File: config.mk
export PLATFORM = ihp-sg13g2
export DESIGN_NAME = car_wipe_acc
export DESIGN_NICKNAME = d
export VERILOG_FILES = /design/src/rtl/car_wipe_pkg.sv /design/src/rtl/car_wipe_mult.sv /design/src/rtl/car_wipe_acc.sv
export SDC_FILE = /design/constraint.sdc
export NUM_CORES = 1
export LEC_CHECK = 0
export ABC_CLOCK_PERIOD_IN_PS = 3100
export BUFFER_PORTS_ARGS = -buffer_cell sg13g2_buf_2
export CELL_PAD_IN_SITES_DETAIL_PLACEMENT = 0
export CELL_PAD_IN_SITES_GLOBAL_PLACEMENT = 1
export CORE_ASPECT_RATIO = 0.6
export CORE_MARGIN = 20
export CORE_UTILIZATION = 49
export CTS_BUF_LIST = sg13g2_buf_4 sg13g2_buf_8
export CTS_CLUSTER_DIAMETER = 60
export DETAILED_ROUTE_END_ITERATION = 8
export PLACE_DENSITY_LB_ADDON = 0.1
export SYNTH_ARGS = -nofsm -noshare
export SYNTH_HDL_FRONTEND = slang
export SYNTH_SLANG_ARGS = --single-unit
File: constraint.sdc
create_clock -name rx_clk -period 3.1 [get_ports rx_clk]
set_input_delay 0.31 -clock rx_clk [delete_from_list [all_inputs] [get_ports rx_clk]]
set_output_delay 0.31 -clock rx_clk [all_outputs]
set_load 0.005 [all_outputs]
File: src/rtl/car_wipe_pkg.sv
// Shared types and helpers for the carrier wipe-off / integrate-and-dump slice.
// The saturation helpers are only referenced when CAR_WIPE_SAT_EN is defined.
package car_wipe_pkg;

  typedef enum logic {IDLE = 1'b0, RUN = 1'b1} state_e;

  localparam int SAT_CONST_W = 64;

  function automatic int prod_width(input int if_w, input int car_w);
    return if_w + car_w;
  endfunction

  function automatic logic signed [SAT_CONST_W-1:0] sat_max(input int w);
    return (64'sd1 <<< (w - 1)) - 64'sd1;
  endfunction

  function automatic logic signed [SAT_CONST_W-1:0] sat_min(input int w);
    return -(64'sd1 <<< (w - 1));
  endfunction

endpackage

File: src/rtl/car_wipe_mult.sv
// One channel of the wipe-off mixer: registered signed IF x carrier product,
// optionally negated (Q channel).
module car_wipe_mult
  import car_wipe_pkg::*;
#(
  parameter int IF_WIDTH  = 4,
  parameter int CAR_WIDTH = 8,
  parameter bit NEGATE    = 1'b0,
  localparam int PROD_W   = prod_width(IF_WIDTH, CAR_WIDTH)
) (
  input  logic              clk,
  input  logic              rst,
  input  logic              in_vld,
  input  logic [IF_WIDTH-1:0]  in_if,
  input  logic [CAR_WIDTH-1:0] in_car,
  output logic [PROD_W-1:0] out_prod,
  output logic              out_vld
);

  logic signed [IF_WIDTH-1:0]  if_s;
  logic signed [CAR_WIDTH-1:0] car_s;
  logic signed [PROD_W-1:0]    prod_raw;
  logic signed [PROD_W-1:0]    prod_p1_d;
  logic signed [PROD_W-1:0]    prod_p1_q;
  logic                        vld_p1_q;

  always_comb begin
    if_s      = in_if;
    car_s     = in_car;
    prod_raw  = PROD_W'(if_s) * PROD_W'(car_s);
    // Full-width product magnitude never reaches 2^(PROD_W-1), so negation is safe.
    prod_p1_d = NEGATE ? -prod_raw : prod_raw;
  end

  // stage 1: product register
  always_ff @(posedge clk) begin
    if (rst) vld_p1_q <= 1'b0;
    else     vld_p1_q <= in_vld;
  end

  always_ff @(posedge clk) begin
    if (in_vld) prod_p1_q <= prod_p1_d;
  end

  assign out_prod = prod_p1_q;
  assign out_vld  = vld_p1_q;

endmodule

File: src/rtl/car_wipe_acc.sv
// Carrier wipe-off and integrate-and-dump: I = if*cos, Q = -if*sin, summed over
// rx_dump_len valid samples. Define CAR_WIPE_SAT_EN for saturating accumulators + tx_sat_flag.
module car_wipe_acc
  import car_wipe_pkg::*;
#(
  parameter int CAR_WIDTH      = 8,
  parameter int IF_WIDTH       = 4,
  parameter int ACC_OUT_WIDTH  = 24,
  parameter int DUMP_CNT_WIDTH = 16
) (
  input  logic                      rx_clk,
  input  logic                      rx_rst,
  input  logic                      rx_en,
  input  logic [DUMP_CNT_WIDTH-1:0] rx_dump_len,
  input  logic [IF_WIDTH-1:0]       rx_if,
  input  logic                      rx_if_vld,
  input  logic [CAR_WIDTH-1:0]      rx_car_cos,
  input  logic [CAR_WIDTH-1:0]      rx_car_sin,
  output logic [ACC_OUT_WIDTH-1:0]  tx_i_acc,
  output logic [ACC_OUT_WIDTH-1:0]  tx_q_acc,
`ifdef CAR_WIPE_SAT_EN
  output logic                      tx_sat_flag,
`endif
  output logic                      tx_dump_vld
);

  localparam int PROD_W = prod_width(IF_WIDTH, CAR_WIDTH);

  logic [PROD_W-1:0] prod_i_p1, prod_q_p1;
  logic              vld_i_p1, vld_q_p1, vld_p1;

  car_wipe_mult #(.IF_WIDTH(IF_WIDTH), .CAR_WIDTH(CAR_WIDTH), .NEGATE(1'b0)) u_mult_i (
    .clk(rx_clk), .rst(rx_rst), .in_vld(rx_if_vld & rx_en), .in_if(rx_if),
    .in_car(rx_car_cos), .out_prod(prod_i_p1), .out_vld(vld_i_p1)
  );

  car_wipe_mult #(.IF_WIDTH(IF_WIDTH), .CAR_WIDTH(CAR_WIDTH), .NEGATE(1'b1)) u_mult_q (
    .clk(rx_clk), .rst(rx_rst), .in_vld(rx_if_vld & rx_en), .in_if(rx_if),
    .in_car(rx_car_sin), .out_prod(prod_q_p1), .out_vld(vld_q_p1)
  );

  assign vld_p1 = vld_i_p1 & vld_q_p1;

  state_e                           state_q, state_d;
  logic signed [ACC_OUT_WIDTH-1:0]  acc_i_q, acc_i_d, acc_q_q, acc_q_d;
  logic signed [ACC_OUT_WIDTH-1:0]  tx_i_q, tx_i_d, tx_q_q, tx_q_d;
  logic signed [ACC_OUT_WIDTH-1:0]  ext_i, ext_q, sum_i, sum_q;
  logic [DUMP_CNT_WIDTH-1:0]        cnt_q, cnt_d, len_q, len_d, len_eff;
  logic                             tx_vld_q, tx_vld_d, last_smp;

`ifdef CAR_WIPE_SAT_EN
  localparam logic signed [ACC_OUT_WIDTH-1:0] SAT_MAX = ACC_OUT_WIDTH'(sat_max(ACC_OUT_WIDTH));
  localparam logic signed [ACC_OUT_WIDTH-1:0] SAT_MIN = ACC_OUT_WIDTH'(sat_min(ACC_OUT_WIDTH));

  logic sat_i_q, sat_i_d, sat_q_q, sat_q_d, tx_sat_q, tx_sat_d;
  logic ovf_i, ovf_q, sat_i_nxt, sat_q_nxt;
  logic signed [ACC_OUT_WIDTH-1:0] add_i, add_q;

  // Returns {clamped, value}; overflow shows as disagreeing top two bits of the wide sum.
  function automatic logic [ACC_OUT_WIDTH:0] sat_add(input logic signed [ACC_OUT_WIDTH-1:0] a,
                                                     input logic signed [ACC_OUT_WIDTH-1:0] b);
    logic signed [ACC_OUT_WIDTH:0] s;
    s = {a[ACC_OUT_WIDTH-1], a} + {b[ACC_OUT_WIDTH-1], b};
    if (s[ACC_OUT_WIDTH] != s[ACC_OUT_WIDTH-1])
      return {1'b1, s[ACC_OUT_WIDTH] ? SAT_MIN : SAT_MAX};
    return {1'b0, s[ACC_OUT_WIDTH-1:0]};
  endfunction
`endif

  always_comb begin
    ext_i    = ACC_OUT_WIDTH'(signed'(prod_i_p1));
    ext_q    = ACC_OUT_WIDTH'(signed'(prod_q_p1));
    len_eff  = (len_q == '0) ? DUMP_CNT_WIDTH'(1) : len_q;
    last_smp = (cnt_q + DUMP_CNT_WIDTH'(1)) == len_eff;
`ifdef CAR_WIPE_SAT_EN
    {ovf_i, add_i} = sat_add(acc_i_q, ext_i);
    {ovf_q, add_q} = sat_add(acc_q_q, ext_q);
    // A clamped channel holds its rail until the period ends.
    sum_i     = sat_i_q ? acc_i_q : add_i;
    sum_q     = sat_q_q ? acc_q_q : add_q;
    sat_i_nxt = sat_i_q | ovf_i;
    sat_q_nxt = sat_q_q | ovf_q;
`else
    sum_i = acc_i_q + ext_i;
    sum_q = acc_q_q + ext_q;
`endif

    state_d  = state_q;
    acc_i_d  = acc_i_q;
    acc_q_d  = acc_q_q;
    cnt_d    = cnt_q;
    len_d    = len_q;
    tx_i_d   = tx_i_q;
    tx_q_d   = tx_q_q;
    tx_vld_d = 1'b0;
`ifdef CAR_WIPE_SAT_EN
    sat_i_d  = sat_i_q;
    sat_q_d  = sat_q_q;
    tx_sat_d = 1'b0;
`endif

    case (state_q)
      IDLE: begin
        acc_i_d = '0;
        acc_q_d = '0;
        cnt_d   = '0;
        len_d   = rx_dump_len;
`ifdef CAR_WIPE_SAT_EN
        sat_i_d = 1'b0;
        sat_q_d = 1'b0;
`endif
        if (rx_en) state_d = RUN;
      end
      RUN: begin
        if (!rx_en) begin
          state_d = IDLE;
          acc_i_d = '0;
          acc_q_d = '0;
          cnt_d   = '0;
`ifdef CAR_WIPE_SAT_EN
          sat_i_d = 1'b0;
          sat_q_d = 1'b0;
`endif
        end else if (vld_p1) begin
          if (last_smp) begin
            tx_i_d   = sum_i;
            tx_q_d   = sum_q;
            tx_vld_d = 1'b1;
            acc_i_d  = '0;
            acc_q_d  = '0;
            cnt_d    = '0;
            len_d    = rx_dump_len;
`ifdef CAR_WIPE_SAT_EN
            tx_sat_d = sat_i_nxt | sat_q_nxt;
            sat_i_d  = 1'b0;
            sat_q_d  = 1'b0;
`endif
          end else begin
            acc_i_d = sum_i;
            acc_q_d = sum_q;
            cnt_d   = cnt_q + DUMP_CNT_WIDTH'(1);
`ifdef CAR_WIPE_SAT_EN
            sat_i_d = sat_i_nxt;
            sat_q_d = sat_q_nxt;
`endif
          end
        end
      end
      default: state_d = IDLE;
    endcase
  end

  // stage 2: accumulate / dump
  always_ff @(posedge rx_clk) begin
    if (rx_rst) begin
      state_q  <= IDLE;
      acc_i_q  <= '0;
      acc_q_q  <= '0;
      cnt_q    <= '0;
      len_q    <= '0;
      tx_i_q   <= '0;
      tx_q_q   <= '0;
      tx_vld_q <= 1'b0;
`ifdef CAR_WIPE_SAT_EN
      sat_i_q  <= 1'b0;
      sat_q_q  <= 1'b0;
      tx_sat_q <= 1'b0;
`endif
    end else begin
      state_q  <= state_d;
      acc_i_q  <= acc_i_d;
      acc_q_q  <= acc_q_d;
      cnt_q    <= cnt_d;
      len_q    <= len_d;
      tx_i_q   <= tx_i_d;
      tx_q_q   <= tx_q_d;
      tx_vld_q <= tx_vld_d;
`ifdef CAR_WIPE_SAT_EN
      sat_i_q  <= sat_i_d;
      sat_q_q  <= sat_q_d;
      tx_sat_q <= tx_sat_d;
`endif
    end
  end

  assign tx_i_acc    = tx_i_q;
  assign tx_q_acc    = tx_q_q;
  assign tx_dump_vld = tx_vld_q;
`ifdef CAR_WIPE_SAT_EN
  assign tx_sat_flag = tx_sat_q;
`endif

endmodule

==> metrics.txt, run 1 <==
Wirelength per Cell=23.32 µm; num rows=44; die width=323.9 µm; First-pass DRT Iterations=4; PortBufs=88; Yosys warnings=1; critical path peak fanout=8; Starting Density=50.21%; commonest cells after routing, fill and taps aside=nand2_1 (217), dfrbpq_1 (154), tiehi (154), o21ai_1 (151), nor2_1 (147); top_reg_cell synth=dfrbpq_1; number of remaining DRC errors=0; share of layout cells above drive strength 1=8.797%; vias in the first global route=12180; worst slew pin tran=0.3915 ns; Mapped Area=23690 µm²; FILL cells=2812; GRT overflow=0; Final ANT Viol Nets=0; Crit. End Element=flip-flop; skew final=0.01229 ns; total track usage=8.945%; Max Slew Vio Count=0; Final GP Congestion=0.5018; LEAKAGE=1458 nW; Core ar.=47180 µm²; root buffer cell=buf_8; sequential-to-total area share from yosys stat=31.85%; status=complete, but fails checks; Achievable Freq=0.3533 GHz; period utilization=91.31%; clk sinks=154; placed inst area=24220 µm²; clock tree from TritonCTS=done; Setup TNS=0 ns; fin crit period=2.831 ns; first-pass GRT wire length=74.69 mm; Req. time, crit path=3.29 ns; multi-input gate area in the final layout=13500 µm²; unrepaired setup endpoints after global routing=no; setup violators final=0; nets@finish=2014; PwrDens=233.9 nW/µm²; Clock transition at path regs=0.03 ns; WL Metal4=614 µm; htree depth=5; CP arrival=3.02 ns; antenna cells=0; Total Wirelength=46.13 mm; # IOs=89; Setup crit start kind=flip-flop; flop2flop setup slack=0.27 ns; CP Class=flip-flop to flip-flop; max-fanout violation count=1; hpwl dp=36.85 mm; maximum clock insertion buffer count=3; failing checks=max-fanout violations; largest net degree at the start of global routing=17; number of distinct library cells after synthesis=39; Final Hold Fails=0; register area=7544 µm²; cell count after synthesis=1788; DR iter-0 viols=527; Tap Cells=0; Worst-Skew Late Latency=0.32 ns; die area=68120 µm²; max_slew headroom=84.39%; post-synthesis register bit count=154; CTS buffer count=49; worst min path class=input port to flip-flop; DRT Metal2 WL=21.31 mm; Die H=210.3 µm; Mean Syn Cell Area=13.25 µm²; final instance area=25430 µm²; initial antenna violation count=0; Worst VDD drop=0.003879 V; Max-Cap Viols=0; Fin Hold WS=0.1845 ns; Layout area overhead=7.322%; vias per cell=5.897; Vias=11660; commonest non-fill, non-tap cell in the layout=nand2_1; Metal3 wire length=24.20 mm
[repair_timing]
action                     CTS  global route
gates resized for setup      0             0
setup buffers                0             2
hold buffers                 0             0
setup endpoints to repair    0             5
[cell usage after synthesis, types with 4 or more instances]
master / n / area share [%]
nand3_1: 56 / 2.1
or4_1: 4 / 0.25
a221oi_1: 20 / 1.2
buf_4: 38 / 2.3
a22oi_1: 49 / 2.2
or3_1: 13 / 0.70
and4_1: 9 / 0.55
buf_8: 18 / 1.8
xor2_1: 45 / 2.8
nor4_1: 10 / 0.46
nor2b_1: 34 / 1.3
nand2_2: 6 / 0.28
or2_1: 17 / 0.65
nand2b_1: 36 / 1.4
nand4_1: 25 / 1.1
and2_1: 60 / 2.3
dfrbpq_1: 154 / 32
xnor2_1: 102 / 6.3
nor3_1: 68 / 2.6
and3_1: 15 / 0.80
a21o_1: 45 / 2.4
nor2_1: 147 / 4.5
mux2_1: 34 / 2.6
nand2_1: 217 / 6.6
buf_2: 35 / 1.3
nand3b_1: 30 / 1.6
a21oi_1: 145 / 5.6
inv_1: 42 / 0.97
buf_1: 145 / 4.4
o21ai_1: 151 / 5.8
[flip-flops by register name, summed over array words and instances, names as in the netlist]
name               cells
acc_q_q               24
state_q                1
tx_i_acc              24
acc_i_q               24
u_mult_i.out_vld       1
u_mult_q.out_prod     11
len_q                 16
tx_dump_vld            1
tx_q_acc              24
cnt_q                 16
u_mult_i.out_prod     12
[stage by stage]
step                      total power, mW  std cells  util (%)  setup WS, ns
after floorplan                     3.978       1941         -        0.9710
after global placement              4.141       1921     51.33        0.3765
after detailed placement            4.162       1921     51.33        0.2654
after CTS                           5.963       1976     53.85        0.2609
after global routing                6.228       1978     53.89       0.01402
final                               5.948       1978     53.89        0.2693
[power by group]
| group | total [mW] | internal (mW) | switching [mW] |
|---|---|---|---|
| Combinational | 1.21 | 0.495 | 0.718 |
| Sequential | 2.94 | 2.84 | 0.101 |
| Clock | 1.80 | 1.16 | 0.634 |
| Total | 5.95 | 4.49 | 1.45 |
[layout make-up]
type | count | area share (%)
multi-input combinational | 1351 | 53.09
timing repair buffer | 219 | 7.186
clock inverter | 6 | 0.1285
tie | 154 | 4.396
clock buffer | 49 | 4.546
inverter | 45 | 0.9848
sequential | 154 | 29.67
[critical path: stages, from the launching register on]
cell and delay, ns:
dfrbpq_1 0.24, nand3_1 0.26, nor2_2 0.19, and4_1 0.26, and3_1 0.18, mux2_1 0.17, nor4_1 0.19, nand4_1 0.38
nand2b_1 0.32, buf_1 0.15, buf_4 0.12, nor2_1 0.06, o21ai_1 0.10, a21oi_1 0.08
[logic make-up (layout without fill, tap and decap cells)]
kind of cell	after synthesis	in the layout	share of synthesized area, %
and+or+nand+nor	759	759	28.08
muxes	34	34	2.604
DFF	154	154	31.85
AOI/OAI and AO/OA	411	411	17.28
buffers and inverters	282	319	11.15
other	1	154	0.03064
xor gates and xnor gates	147	147	9.007
[path summary, 6_finish.rpt]
kind,from,to,cells past startpoint
max,cnt_q[1]$_SDFFE_PP0P_,cnt_q[1]$_SDFFE_PP0P_,13
min,rx_if_vld,u_mult_i.out_vld$_SDFF_PP0_,2
max reg2reg,cnt_q[1]$_SDFFE_PP0P_,cnt_q[1]$_SDFFE_PP0P_,13
min reg2reg,tx_i_acc[17]$_SDFFE_PP0P_,tx_i_acc[17]$_SDFFE_PP0P_,2
[routing by layer]
layer	GRT usage (%)	up-vias	share of wire, %
Metal1	-	6323	-
Metal2	18.42	5222	46
Metal3	17.34	119	52
Metal4	0.006212	0	1.3
Metal5	0	-	0
Power figures use the tool's default switching activity.
==> run 2, diff against run 1 <==
--- a/config.mk
+++ b/config.mk
@@ -11,11 +11,12 @@
 export CELL_PAD_IN_SITES_GLOBAL_PLACEMENT = 1
 export CORE_ASPECT_RATIO = 0.6
 export CORE_MARGIN = 20
-export CORE_UTILIZATION = 49
+export CORE_UTILIZATION = 50
 export CTS_BUF_LIST = sg13g2_buf_4 sg13g2_buf_8
 export CTS_CLUSTER_DIAMETER = 60
 export DETAILED_ROUTE_END_ITERATION = 8
 export PLACE_DENSITY_LB_ADDON = 0.1
 export SYNTH_ARGS = -nofsm -noshare
 export SYNTH_HDL_FRONTEND = slang
+export SYNTH_HIERARCHICAL = 1
 export SYNTH_SLANG_ARGS = --single-unit
==> run 2 against run 1 <==
Net effect: the run still ends with max-fanout violations unresolved; via count grew 9.1%; flip-flop and latch count grew 1; design area grew 5.7%; final cell count grew 6.7%; synthesized cell count grew 2.3%; power grew 2.5%; critical path depth shrank 2; hold slack gained 0.047 ns; clock power is essentially flat; wire length grew 7.8%; first-iteration DRC count shrank 6.6%; critical path type unchanged; critical endpoint is now len_q[7]$_SDFFE_PP0P_.
==> metrics.txt, run 2 <==
maximum clock insertion buffer count=3 (unchanged); initial antenna violation count=0 (unchanged); Req. time, crit path=3.29 ns (about the same); Achievable Freq=0.3820 GHz (was 0.3533 GHz); cell count after synthesis=1829 (was 1788); Mapped Area=24470 µm² (was 23690 µm²); nets@finish=2148 (was 2014); share of layout cells above drive strength 1=8.716% (was 8.797%); Worst-Skew Late Latency=0.31 ns (was 0.32 ns); worst slew pin tran=0.5068 ns (was 0.3915 ns); failing checks=max-fanout violations (unchanged); Clock transition at path regs=0.03 ns (about the same); root buffer cell=buf_8 (unchanged); Worst VDD drop=0.009112 V (was 0.003879 V); worst hold start=rx_en (was rx_if_vld); commonest cells after routing, fill and taps aside=nand2_1 (238), nor2_1 (160), dfrbpq_1 (155), tiehi (155), a21oi_1 (149) (was nand2_1 (217), dfrbpq_1 (154), tiehi (154), o21ai_1 (151), nor2_1 (147)); Final Hold Fails=0 (unchanged); # IOs=89 (unchanged); Worst Setup SP=cnt_q[1]$_SDFFE_PP0P_ (unchanged); skew final=0.008350 ns (was 0.01229 ns); num rows=44 (unchanged); Vias=12730 (was 11660); post-placement cell count=2057 (was 1921); unrepaired setup endpoints after global routing=no (unchanged); Total Wirelength=49.72 mm (was 46.13 mm); commonest non-fill, non-tap cell in the layout=nand2_1 (unchanged); final instance area=26860 µm² (was 25430 µm²); largest net degree at the start of global routing=17 (unchanged); Final GP Congestion=0.4883 (was 0.5018); count leader, synth=nand2_1 (unchanged); Post-Layout Cell Count=2111 (was 1978); register area=7593 µm² (was 7544 µm²); CTS Hold Bufs=0 (unchanged); clk sinks=155 (was 154); LEAKAGE=1386 nW (was 1458 nW); sequential-to-total area share from yosys stat=31.03% (was 31.85%); ranking of synthesized cells by area=dfrbpq_1 (31%), nand2_1 (7.1%), xnor2_1 (5.8%), a21oi_1 (5.5%), o21ai_1 (5.2%) (was dfrbpq_1 (32%), nand2_1 (6.6%), xnor2_1 (6.3%), o21ai_1 (5.8%), a21oi_1 (5.6%)); number of remaining DRC errors=0 (unchanged); antenna cells=0 (unchanged); area leader, netlist=dfrbpq_1 (unchanged); number of distinct library cells after synthesis=43 (was 39); Setup crit start kind=flip-flop (unchanged); Starting Density=51.60% (was 50.21%); post-layout util=56.65% (was 53.89%); total track usage=9.478% (was 8.945%); worst min path class=input port to flip-flop (unchanged); Max-Cap Viols=0 (unchanged); die width=325.6 µm (was 323.9 µm); busiest grt layer=Metal2 (unchanged); period utilization=84.45% (was 91.31%); max-fanout violation count=1 (unchanged); Layout area overhead=9.772% (was 7.322%); FILL cells=2767 (was 2812); Max Slew Vio Count=0 (unchanged); Wirelength per Cell=23.55 µm (was 23.32 µm); Hold Crit Depth=2 (unchanged); critical path peak fanout=8 (unchanged); setup violators final=0 (unchanged); top cell type's share of synthesized area=31.03% (was 31.85%); GRT overflow=0 (unchanged); Tap Cells=0 (unchanged); max_slew headroom=79.79% (was 84.39%); Setup TNS=0 ns (unchanged); PortBufs=88 (unchanged); htree depth=5 (unchanged); clock tree from TritonCTS=done (unchanged); number of gates resized after cts=0 (unchanged); CTS buffer count=49 (unchanged); Final ANT Viol Nets=0 (unchanged); Die H=211.4 µm (was 210.3 µm); post-synthesis register bit count=155 (was 154); worst slack at placement=0.3778 ns (was 0.2654 ns); status=complete, but fails checks (unchanged); Fin Hold WS=0.2315 ns (was 0.1845 ns); total power=6.098 mW (was 5.948 mW); vias in the first global route=13250 (was 12180); hpwl dp=39.85 mm (was 36.85 mm); First-pass DRT Iterations=5 (was 4); DR iter-0 viols=492 (was 527); fin crit period=2.618 ns (was 2.831 ns); first-pass GRT wire length=81.35 mm (was 74.69 mm); placed inst area=25680 µm² (was 24220 µm²); Mean Syn Cell Area=13.38 µm² (was 13.25 µm²); multi-input gate area in the final layout=14770 µm² (was 13500 µm²); worst setup margin=0.4821 ns (was 0.2693 ns); Crit. End Element=flip-flop (unchanged); GRT Metal3 Usage=17.29% (was 17.34%); die area=68820 µm² (was 68120 µm²); Core ar.=47420 µm² (was 47180 µm²); GR Util Metal4=0.05604% (was 0.006212%); R2R depth=11 (was 13); Metal2 Track Usage GR=20.89% (was 18.42%); PwrDens=227.0 nW/µm² (was 233.9 nW/µm²); Yosys warnings=5 (was 1); list of most frequent post-synthesis cells=nand2_1 (238), nor2_1 (160), dfrbpq_1 (155), a21oi_1 (149), o21ai_1 (139) (was nand2_1 (217), dfrbpq_1 (154), o21ai_1 (151), nor2_1 (147)); top_reg_cell synth=dfrbpq_1 (unchanged); worst r2r src=cnt_q[1]$_SDFFE_PP0P_ (unchanged); CP arrival=2.81 ns (was 3.02 ns); CP Class=flip-flop to flip-flop (unchanged); vias per cell=6.028 (was 5.897); postcts setup bufs=0 (unchanged)
-- run 2: final timing paths --
check | end | slack, ns
min reg2reg | tx_q_acc[21]$_SDFFE_PP0P_ | 0.29
max reg2reg | len_q[7]$_SDFFE_PP0P_ | 0.48
max | len_q[7]$_SDFFE_PP0P_ | 0.48
min | state_q$_SDFF_PP0_ | 0.23
-- run 2: worst max-delay path, cell delays in order (launching register included) --
cell	delay (ns)
dfrbpq_1	0.27
nand3_1	0.30
nor2_2	0.22
nand3_1	0.19
xnor2_1	0.15
a21o_1	0.13
nor4_2	0.24
nand2_2	0.12
o21ai_1	0.29
buf_1	0.30
mux2_1	0.22
and2_1	0.08
-- run 2: cell families (layout without fill, tap and decap cells) --
family | count (synthesis) | after routing | share of synthesized area [%]
flops | 155 | 155 | 31.03
simple gates | 810 | 810 | 29.02
other cells | 3 | 155 | 0.08898
mux | 58 | 58 | 4.360
xor+xnor | 143 | 143 | 8.483
buf+inv | 220 | 350 | 8.513
compound gates | 440 | 440 | 18.50
-- run 2: area by class of cell --
class                      count  area share, %
clock buffer                  49          4.303
multi-input combinational   1451          55.00
timing repair buffer         227          6.741
tie                          155          4.188
clock inverter                 5         0.1013
sequential                   155          28.27
inverter                      69          1.405
-- run 2: power by group --
group          switching (mW)  internal (mW)  total [mW]
Combinational           0.788          0.551        1.34
Clock                   0.641           1.16        1.80
Sequential             0.0995           2.86        2.96
Total                    1.53           4.57        6.10
-- run 2: layer usage --
layer / up-vias / wire length (µm)
Metal1: 6791 / -
Metal2: 5745 / 24200
Metal3: 189 / 24730
Metal4: 0 / 799
Metal5: - / 0
